===== src/rtl/uart_tx_if.sv =====
// uart_tx_if: byte-push handshake and serial line status of the UART transmitter.
interface uart_tx_if;
  logic       send_en;
  logic [7:0] data_byte;
  logic       fifo_full;
  logic       rs232_tx;
  logic       tx_done;
  logic       uart_state;
  modport master (output send_en, data_byte, input fifo_full, rs232_tx, tx_done, uart_state);
  modport slave (input send_en, data_byte, output fifo_full, rs232_tx, tx_done, uart_state);
endinterface


===== src/rtl/uart_tx.sv =====
// uart_tx: 8N1 serial transmitter fed by a 4-entry byte FIFO, fixed baud select.
module uart_tx #(
  parameter int baud_set = 0
) (
  input logic     clk,
  input logic     rst_n,
  uart_tx_if.slave bus
);
  localparam logic [12:0] BPS_DR = baud_set == 1 ? 13'd2603 : baud_set == 2 ? 13'd1301 :
                                   baud_set == 3 ? 13'd867  : baud_set == 4 ? 13'd433  : 13'd5207;
  typedef enum logic [1:0] {IDLE, START, DATA, STOP} state_t;
  state_t      r_state;
  logic [7:0]  r_mem [4];
  logic [1:0]  r_wp, r_rp;
  logic [2:0]  r_count;
  logic        r_avail;
  logic [12:0] r_div;
  logic [2:0]  r_idx;
  logic [7:0]  r_shift;
  logic        r_tx, r_done, r_busy;
  logic        w_push, w_pop, w_bit_end;
  assign w_push        = bus.send_en && r_count != 3'd4;
  assign w_pop         = r_state == IDLE && r_avail;
  assign w_bit_end     = r_div == BPS_DR;
  assign bus.fifo_full  = r_count == 3'd4;
  assign bus.rs232_tx   = r_tx;
  assign bus.tx_done    = r_done;
  assign bus.uart_state = r_busy;
  always_ff @(posedge clk)
    if (w_push) r_mem[r_wp] <= bus.data_byte;
  // r_avail lags the count by one clock so a byte pushed into an empty
  // FIFO starts its frame two edges later; it never reads true on an empty FIFO
  // in IDLE because only IDLE pops.
  always_ff @(posedge clk or negedge rst_n) begin
    if (!rst_n) begin
      r_wp    <= '0;
      r_rp    <= '0;
      r_count <= '0;
      r_avail <= 1'b0;
    end else begin
      if (w_push) r_wp <= r_wp + 2'd1;
      if (w_pop) r_rp <= r_rp + 2'd1;
      r_count <= r_count + 3'(w_push) - 3'(w_pop);
      r_avail <= r_count != 3'd0;
    end
  end
  always_ff @(posedge clk or negedge rst_n) begin
    if (!rst_n) begin
      r_state <= IDLE;
      r_div   <= '0;
      r_idx   <= '0;
      r_shift <= '0;
      r_tx    <= 1'b1;
      r_done  <= 1'b0;
      r_busy  <= 1'b0;
    end else begin
      r_done <= 1'b0;
      r_div  <= r_state == IDLE || w_bit_end ? '0 : r_div + 13'd1;
      case (r_state)
        IDLE: begin
          r_tx   <= ~w_pop;
          r_busy <= w_pop;
          if (w_pop) begin
            r_shift <= r_mem[r_rp];
            r_state <= START;
          end
        end
        START: if (w_bit_end) begin
          r_state <= DATA;
          r_idx   <= '0;
          r_tx    <= r_shift[0];
        end
        DATA: if (w_bit_end) begin
          r_state <= r_idx == 3'd7 ? STOP : DATA;
          r_tx    <= r_idx == 3'd7 ? 1'b1 : r_shift[r_idx + 3'd1];
          r_idx   <= r_idx + 3'd1;
        end
        STOP: if (w_bit_end) begin
          r_state <= IDLE;
          r_busy  <= 1'b0;
          r_done  <= 1'b1;
        end
      endcase
    end
  end
endmodule

===== src/flat_wrapper.sv =====
// flat-port wrapper written by rule: the top's interface ports become plain ports
module uart_tx_flat 
#(
  parameter int baud_set = 0
)
  (clk, rst_n, bus_send_en, bus_data_byte, bus_fifo_full, bus_rs232_tx, bus_tx_done, bus_uart_state);
  uart_tx_if bus_i ();
  input logic clk;
  input logic rst_n;
  input wire logic [$bits(bus_i.send_en)-1:0] bus_send_en;
  input wire logic [$bits(bus_i.data_byte)-1:0] bus_data_byte;
  output wire logic [$bits(bus_i.fifo_full)-1:0] bus_fifo_full;
  output wire logic [$bits(bus_i.rs232_tx)-1:0] bus_rs232_tx;
  output wire logic [$bits(bus_i.tx_done)-1:0] bus_tx_done;
  output wire logic [$bits(bus_i.uart_state)-1:0] bus_uart_state;
  assign bus_i.send_en = bus_send_en;
  assign bus_i.data_byte = bus_data_byte;
  assign bus_fifo_full = bus_i.fifo_full;
  assign bus_rs232_tx = bus_i.rs232_tx;
  assign bus_tx_done = bus_i.tx_done;
  assign bus_uart_state = bus_i.uart_state;
  uart_tx #(.baud_set(baud_set)) u_core (.clk(clk), .rst_n(rst_n), .bus(bus_i));
endmodule

===== config.mk =====
export PLATFORM = ihp-sg13g2
export DESIGN_NAME = uart_tx_flat
export DESIGN_NICKNAME = d
export VERILOG_FILES = /design/src/rtl/uart_tx_if.sv /design/src/rtl/uart_tx.sv /design/src/flat_wrapper.sv
export SDC_FILE = /design/constraint.sdc
export NUM_CORES = 1
export LEC_CHECK = 0
export ABC_AREA = 1
export ABC_CLOCK_PERIOD_IN_PS = 1650
export BUFFER_PORTS_ARGS = -buffer_cell sg13g2_buf_2
export CAP_MARGIN = 20
export CORE_MARGIN = 20
export CORE_UTILIZATION = 40
export DETAILED_ROUTE_END_ITERATION = 12
export PLACE_DENSITY = 0.67
export SLEW_MARGIN = 20
export SYNTH_ARGS = -nofsm -noshare
export SYNTH_HDL_FRONTEND = slang
export SYNTH_SLANG_ARGS = --single-unit
export TNS_END_PERCENT = 1

===== constraint.sdc =====
create_clock -name clk -period 1.65 [get_ports clk]
set_input_delay 0.165 -clock clk [delete_from_list [all_inputs] [get_ports clk]]
set_output_delay 0.165 -clock clk [all_outputs]
set_load 0.1 [all_outputs]

==> results of run 1 <==
[cells in the mapped netlist]
cell      instances  area share
nor4_1            3      0.0057
dfrbpq_1         69        0.59
nor3_2            3      0.0085
nor2_2            1      0.0019
xor2_1            1      0.0025
xnor2_1          10       0.025
nand4_1           5      0.0095
nand3b_1          2      0.0044
tiehi             1      0.0013
buf_1            12       0.015
inv_1            47       0.045
nor3_1           15       0.024
nor2b_2           1      0.0022
nor2b_1           2      0.0032
nand2_1          55       0.070
o21ai_1          68        0.11
nand2b_2          1      0.0025
nor2_1           27       0.034
a21oi_1          10       0.016
nand3_1           9       0.014
mux2_1            5       0.016
a21o_1            1      0.0022
a22oi_1           1      0.0019
[registers in the layout, summed over array words and instances (netlist names), 2 cells and up]
register	cells
u_core.r_count	3
u_core.r_shift	8
u_core.r_div	13
u_core.r_mem	32
u_core.r_rp	2
u_core.r_idx	3
u_core.r_state	2
u_core.r_wp	2
[routing by layer]
metal,vias up,global-route usage,wire length [um]
Metal2,1060,0.116,4480
Metal4,0,0.000176,74
Metal1,1325,-,-
Metal3,21,0.0801,3780
Metal5,-,0,0
[cell families (layout without fill, tap and decap cells)]
family | count (synthesis) | count (layout)
simple gates | 124 | 124
compound gates | 80 | 80
flops | 69 | 69
buf+inv | 59 | 111
xor+xnor | 11 | 11
mux | 5 | 5
other cells | 1 | 32
[worst max-delay path by stage]
stage / slack [ps] / from / cells after the start / to
after global placement: 390 / u_core.r_count[1] / 7 / u_core.r_mem[2][1]
after detailed placement: 300 / u_core.r_state[0] / 6 / u_core.r_shift[5]
after floorplan: 80 / u_core.r_count[1] / 9 / u_core.r_mem[0][6]
final: 290 / u_core.r_div[0] / 7 / u_core.r_div[12]
after global routing: 130 / u_core.r_div[0] / 6 / u_core.r_div[11]
after CTS: 280 / u_core.r_state[0] / 6 / u_core.r_shift[5]
[power by group through the flow]
stage	registers [mW]	clock network, mW	logic [mW]
after CTS	2.97	1.25	0.622
after global placement	2.99	0	0.590
after floorplan	2.96	0	0.476
after detailed placement	2.99	0	0.618
after global routing	3.00	1.32	0.714
final	2.97	1.22	0.616
[layout make-up]
class / count / area share
multi-input cells: 220 / 0.305
clock inverters: 11 / 0.00903
repair buffers: 36 / 0.0435
tie cells: 32 / 0.0350
clock buffers: 17 / 0.0591
inverters: 47 / 0.0386
flip-flops and latches: 69 / 0.510
[worst max-delay path: stages, from the launching register on]
cell      delay [ps]
dfrbpq_1         200
nand3_1          180
nor3_2           160
nand4_1          250
nor3_2           180
nand3_1          150
nand2b_2          50
nor2b_2           90
==> flow_summary.yaml, run 1 <==
status:
  status: "finished with violations"
  failed_checks: "fanout limit"
power_and_ir_drop:
  p_comb_frac: 0.128
  p_sw_mw: 0.984
  p_per_area_nw_per_um2: 725
  ir_drop_uv: 8560
  swShare: 0.205
  p_clk_frac: 0.254
  power.static_leakage_nw: 464
  p_int_mw: 3.82
  total_power_mw: 4.81
  pwr-share-seq: 0.618
clock_tree:
  cts.sinks: 69
  cts_max_path_buffers: 2
  cts_resized: 0
  hold_buffers: 0
  clk_latency_ps: 330
  h-tree-depth: 4
  cts_tree: "done"
  numCtsBuffers: 17
  clkTransAtPathRegs_ps: 30
  post-cts-setup-buffer-count: 0
  root_buffer: "buf_4"
finish:
  final_common_cell: "dfrbpq_1"
  area.growth.synth_to_final_pct: 15.4
  final_nets: 434
  num-fill-cells: 790
  final_core_util: 0.489
  multi_input_area_um2: 2020
  final_cell_mix: "dfrbpq_1, o21ai_1, inv_1"
  drive_gt1_frac: 0.0903
  ff_latch_area_um2: 3380
  stdcell_count: 432
  antenna_cells: 0
  fin_area_um2: 6630
logic_synthesis:
  synthMuxAreaShare: 0.0158
  yosysWarnings: 1
  synth-xor-area-share: 0.0278
  ys_ff_latch: 69
  syn_inst: 349
  synthSimpleGateAreaFrac: 0.179
  synth_compound_area_frac: 0.127
  synth_comb_area_leader: "simple AND/OR/NAND/NOR gates"
  avgSynthCellArea_um2: 16.5
  ys_seq_area_frac: 0.589
  synthesis.area_um2: 5740
  ys_types: 23
die:
  tapCellCount: 0
  start_util: 0.424
  die_height_um: 160
  dieWidth_um: 160
  core_um2: 13600
  dieArea_um2: 25500
  io_pins: 15
  rows: 30
setup_path:
  worstPathMaxFanout: 4
  rr_worst_depth: 7
  r2r_slack_ps: 290
  timing.rr.end: "u_core.r_div[12]"
  arrival_ps: 1580
  r2r-start: "u_core.r_div[0]"
  critPathLaunchType: "flop"
  cp_data_required_time_ps: 1870
  end_kind: "flop"
  worstSetupPathType: "reg -> reg"
placed_design:
  hpwl_mm: 6.09
  io_buffers: 14
  placed_area_um2: 6180
  dp_slack_ps: 296
  placedCellCount: 404
  place.gp.congestion: 0.475
timing:
  fin_crit_ps: 1360
  clock.fmax_mhz: 734
  fanout_violations: 1
  hold_ws_ps: 71.0
  slew_viol_final: 0
  setup_viol: 0
  worstMarginPinSlew_ps: 304
  setup_ws_ps: 289
  fin_tns_setup_ps: 0
  hold_viol: 0
  slew_headroom: 0.879
  fin_skew_ps: 3.97
  period_share: 0.825
  rsz0062_at_grt: "no"
detailed_routing:
  ant_nets: 0
  first_pass_iters: 4
  drc: 0
  wl_per_cell_um: 19.3
  dr.first_iter.drc_count: 123
  finalWirelength_mm: 8.33
  vias: 2406
  via_per_inst: 5.57
hold_path:
  hold_start: "bus_data_byte[5]"
  worstHoldPathType: "in -> reg"
  hold_path_depth: 3
  worstHoldEndpoint: "u_core.r_mem[0][5]"
flow_run:
  maxCapViolations: 0
global_routing:
  grt_pass1_wl_mm: 14.2
  grt_max_degree: 17
  track_usage: 0.0481
  gr-total-overflow: 0
  antenna_found_initial: 0
  grt_pass1_vias: 2533
Power figures use the tool's default switching activity.
==> inputs of run 2 (changes only) <==
--- a/config.mk
+++ b/config.mk
@@ -6,13 +6,13 @@
 export NUM_CORES = 1
 export LEC_CHECK = 0
 export ABC_AREA = 1
-export ABC_CLOCK_PERIOD_IN_PS = 1650
+export ABC_CLOCK_PERIOD_IN_PS = 1150
 export BUFFER_PORTS_ARGS = -buffer_cell sg13g2_buf_2
 export CAP_MARGIN = 20
 export CORE_MARGIN = 20
 export CORE_UTILIZATION = 40
 export DETAILED_ROUTE_END_ITERATION = 12
-export PLACE_DENSITY = 0.67
+export PLACE_DENSITY = 0.69
 export SLEW_MARGIN = 20
 export SYNTH_ARGS = -nofsm -noshare
 export SYNTH_HDL_FRONTEND = slang
==> constraint.sdc (replaced) <==
create_clock -name clk -period 1.15 [get_ports clk]
set_input_delay 0.115 -clock clk [delete_from_list [all_inputs] [get_ports clk]]
set_output_delay 0.115 -clock clk [all_outputs]
set_load 0.1 [all_outputs]
==> run 2 against run 1 <==
Compared with the run above: the run ends with fanout limit, setup timing unresolved; clock-buffer cell count unchanged; cell area up 3.4%; global-route usage about the same; clock skew down 0.86 ps; cell count up 4.4%; largest power group unchanged.
==> flow_summary.yaml, run 2 (synthesis gave the netlist of run 1 again) <==
finish:
  drive_gt1_frac: 0.142
  final_core_util: 0.506
  area.growth.synth_to_final_pct: 19.4
  num-fill-cells: 789
  largest_register_ffs: 32
  largest-register: "u_core.r_mem"
  antenna_cells: 0
  final_cell_mix: "o21ai_1, dfrbpq_1, inv_1"
  final_common_cell: "o21ai_1"
  final_nets: 453
  reg.largest.list: "u_core.r_mem (32), u_core.r_div (13), u_core.r_shift (8)"
setup_path:
  timing.rr.end: "u_core.r_div[12]"
  crit_start: "u_core.r_div[1]"
  rr_worst_depth: 8
  worstSetupPathType: "reg -> reg"
  r2r-start: "u_core.r_div[1]"
  cp_data_required_time_ps: 1360
  worstPathMaxFanout: 3
  arrival_ps: 1360
  r2r_slack_ps: -2
  critPathLaunchType: "flop"
  end_kind: "flop"
clock_tree:
  cts_max_path_buffers: 2
  h-tree-depth: 4
  cts.sinks: 69
  clkTransAtPathRegs_ps: 30
  clk_latency_ps: 330
  numCtsBuffers: 17
  root_buffer: "buf_4"
  cts_tree: "done"
global_routing:
  antenna_found_initial: 0
  grt_pass1_wl_mm: 14.3
  gr-total-overflow: 0
  grt_pass1_vias: 2573
  track_usage: 0.0479
  grt_max_degree: 17
timing:
  clock.fmax_mhz: 868
  hold_viol: 0
  fin_crit_ps: 1150
  worstMarginPinSlew_ps: 259
  period_share: 1.00
  rsz0062_at_grt: "yes"
  slew_viol_final: 0
  fanout_violations: 1
  setup_ws_ps: -1.84
  slew_headroom: 0.897
  setup_viol: 1
  fin_skew_ps: 3.10
detailed_routing:
  dr.first_iter.drc_count: 110
  drc: 0
  drt-metal2-wl_mm: 4.50
  via_per_inst: 5.43
  first_pass_iters: 4
  wl_metal3_mm: 3.82
  metal4_length_um: 147
  vias: 2450
  wl_per_cell_um: 18.8
  finalWirelength_mm: 8.47
  ant_nets: 0
power_and_ir_drop:
  total_power_mw: 6.96
  power.static_leakage_nw: 451
  pwr-share-seq: 0.615
  p_sw_mw: 1.43
  p_comb_frac: 0.137
  p_per_area_nw_per_um2: 1020
  ir_drop_uv: 9670
  p_int_mw: 5.53
  p_clk_frac: 0.248
  swShare: 0.205
placed_design:
  io_buffers: 14
  hpwl_mm: 6.39
  dp_slack_ps: -11.9
  place.gp.congestion: 0.476
flow_run:
  maxCapViolations: 0
hold_path:
  worstHoldPathType: "in -> async"
status:
  failed_checks: "fanout limit, setup timing"
  status: "finished with violations"
die:
  tapCellCount: 0
  dieWidth_um: 160
  start_util: 0.424
  dieArea_um2: 25500
  die_height_um: 160
  io_pins: 15
  rows: 30
  core_um2: 13600
[run 2: cell count changes in the layout (fill, tap and decap cells not counted), sizes merged]
cell,change
buf,+18
dlygate4sd3,+1
[run 2: worst max-delay path by stage]
stage	endpoint	slack, ps
finish	u_core.r_div[12]	-2
global route	u_core.r_div[12]	-110
CTS	u_core.bus.rs232_tx	4
detailed placement	u_core.r_div[12]	-10
global placement	u_core.r_div[12]	70
floorplan	u_core.r_mem[0][6]	-250
[run 2: timing repair]
item | in CTS | in global routing
setup endpoints to repair | 1 | 27
hold endpoints to repair | 1 | 0
setup buffers | 2 | 1
resized for setup | 0 | 7
hold buffers | 1 | 0
pin swaps | 0 | 1
[run 2: area by class of cell]
| cell class | instances | area, um^2 | share of cell area |
|---|---|---|---|
| repair buffers | 55 | 475 | 0.0693 |
| clock inverters | 11 | 59.9 | 0.00873 |
| multi-input cells | 220 | 2050 | 0.299 |
| inverters | 47 | 261 | 0.0381 |
| tie cells | 32 | 232 | 0.0339 |
| clock buffers | 17 | 392 | 0.0572 |
| flip-flops and latches | 69 | 3380 | 0.494 |
[run 2: per-layer routing]
layer	track usage	vias to the layer above	share of wire
Metal2	0.114	1041	0.53
Metal5	0	-	0
Metal3	0.0813	48	0.45
Metal4	0	0	0.017
Metal1	-	1361	-
[run 2: stage by stage]
step           std cells  hold WS, ps  cell area [um^2]  setup TNS, ps
2_1_floorplan        380          212              6070          -7380
3_3_place_gp         419          271              6350              0
3_5_place_dp         419          278              6350          -11.9
4_1_cts              450         13.9              6830              0
5_1_grt              451         11.5              6860          -1070
6_report             451         14.8              6860          -1.84
[run 2: worst max-delay path, stage by stage (launching register included)]
cell	delay, ps
dfrbpq_2	190
nand3_1	150
nor3_2	110
nand4_1	100
buf_2	110
nor3_2	100
nand3_1	130
nand2b_2	50
nor2b_2	90
[run 2: power by group through the flow]
stage	Clock (mW)	Sequential (mW)	Combinational [mW]
floorplan	0	4.25	0.780
global placement	0	4.29	0.900
detailed placement	0	4.31	0.941
CTS	1.77	4.28	0.952
global route	1.86	4.32	1.07
finish	1.73	4.28	0.955
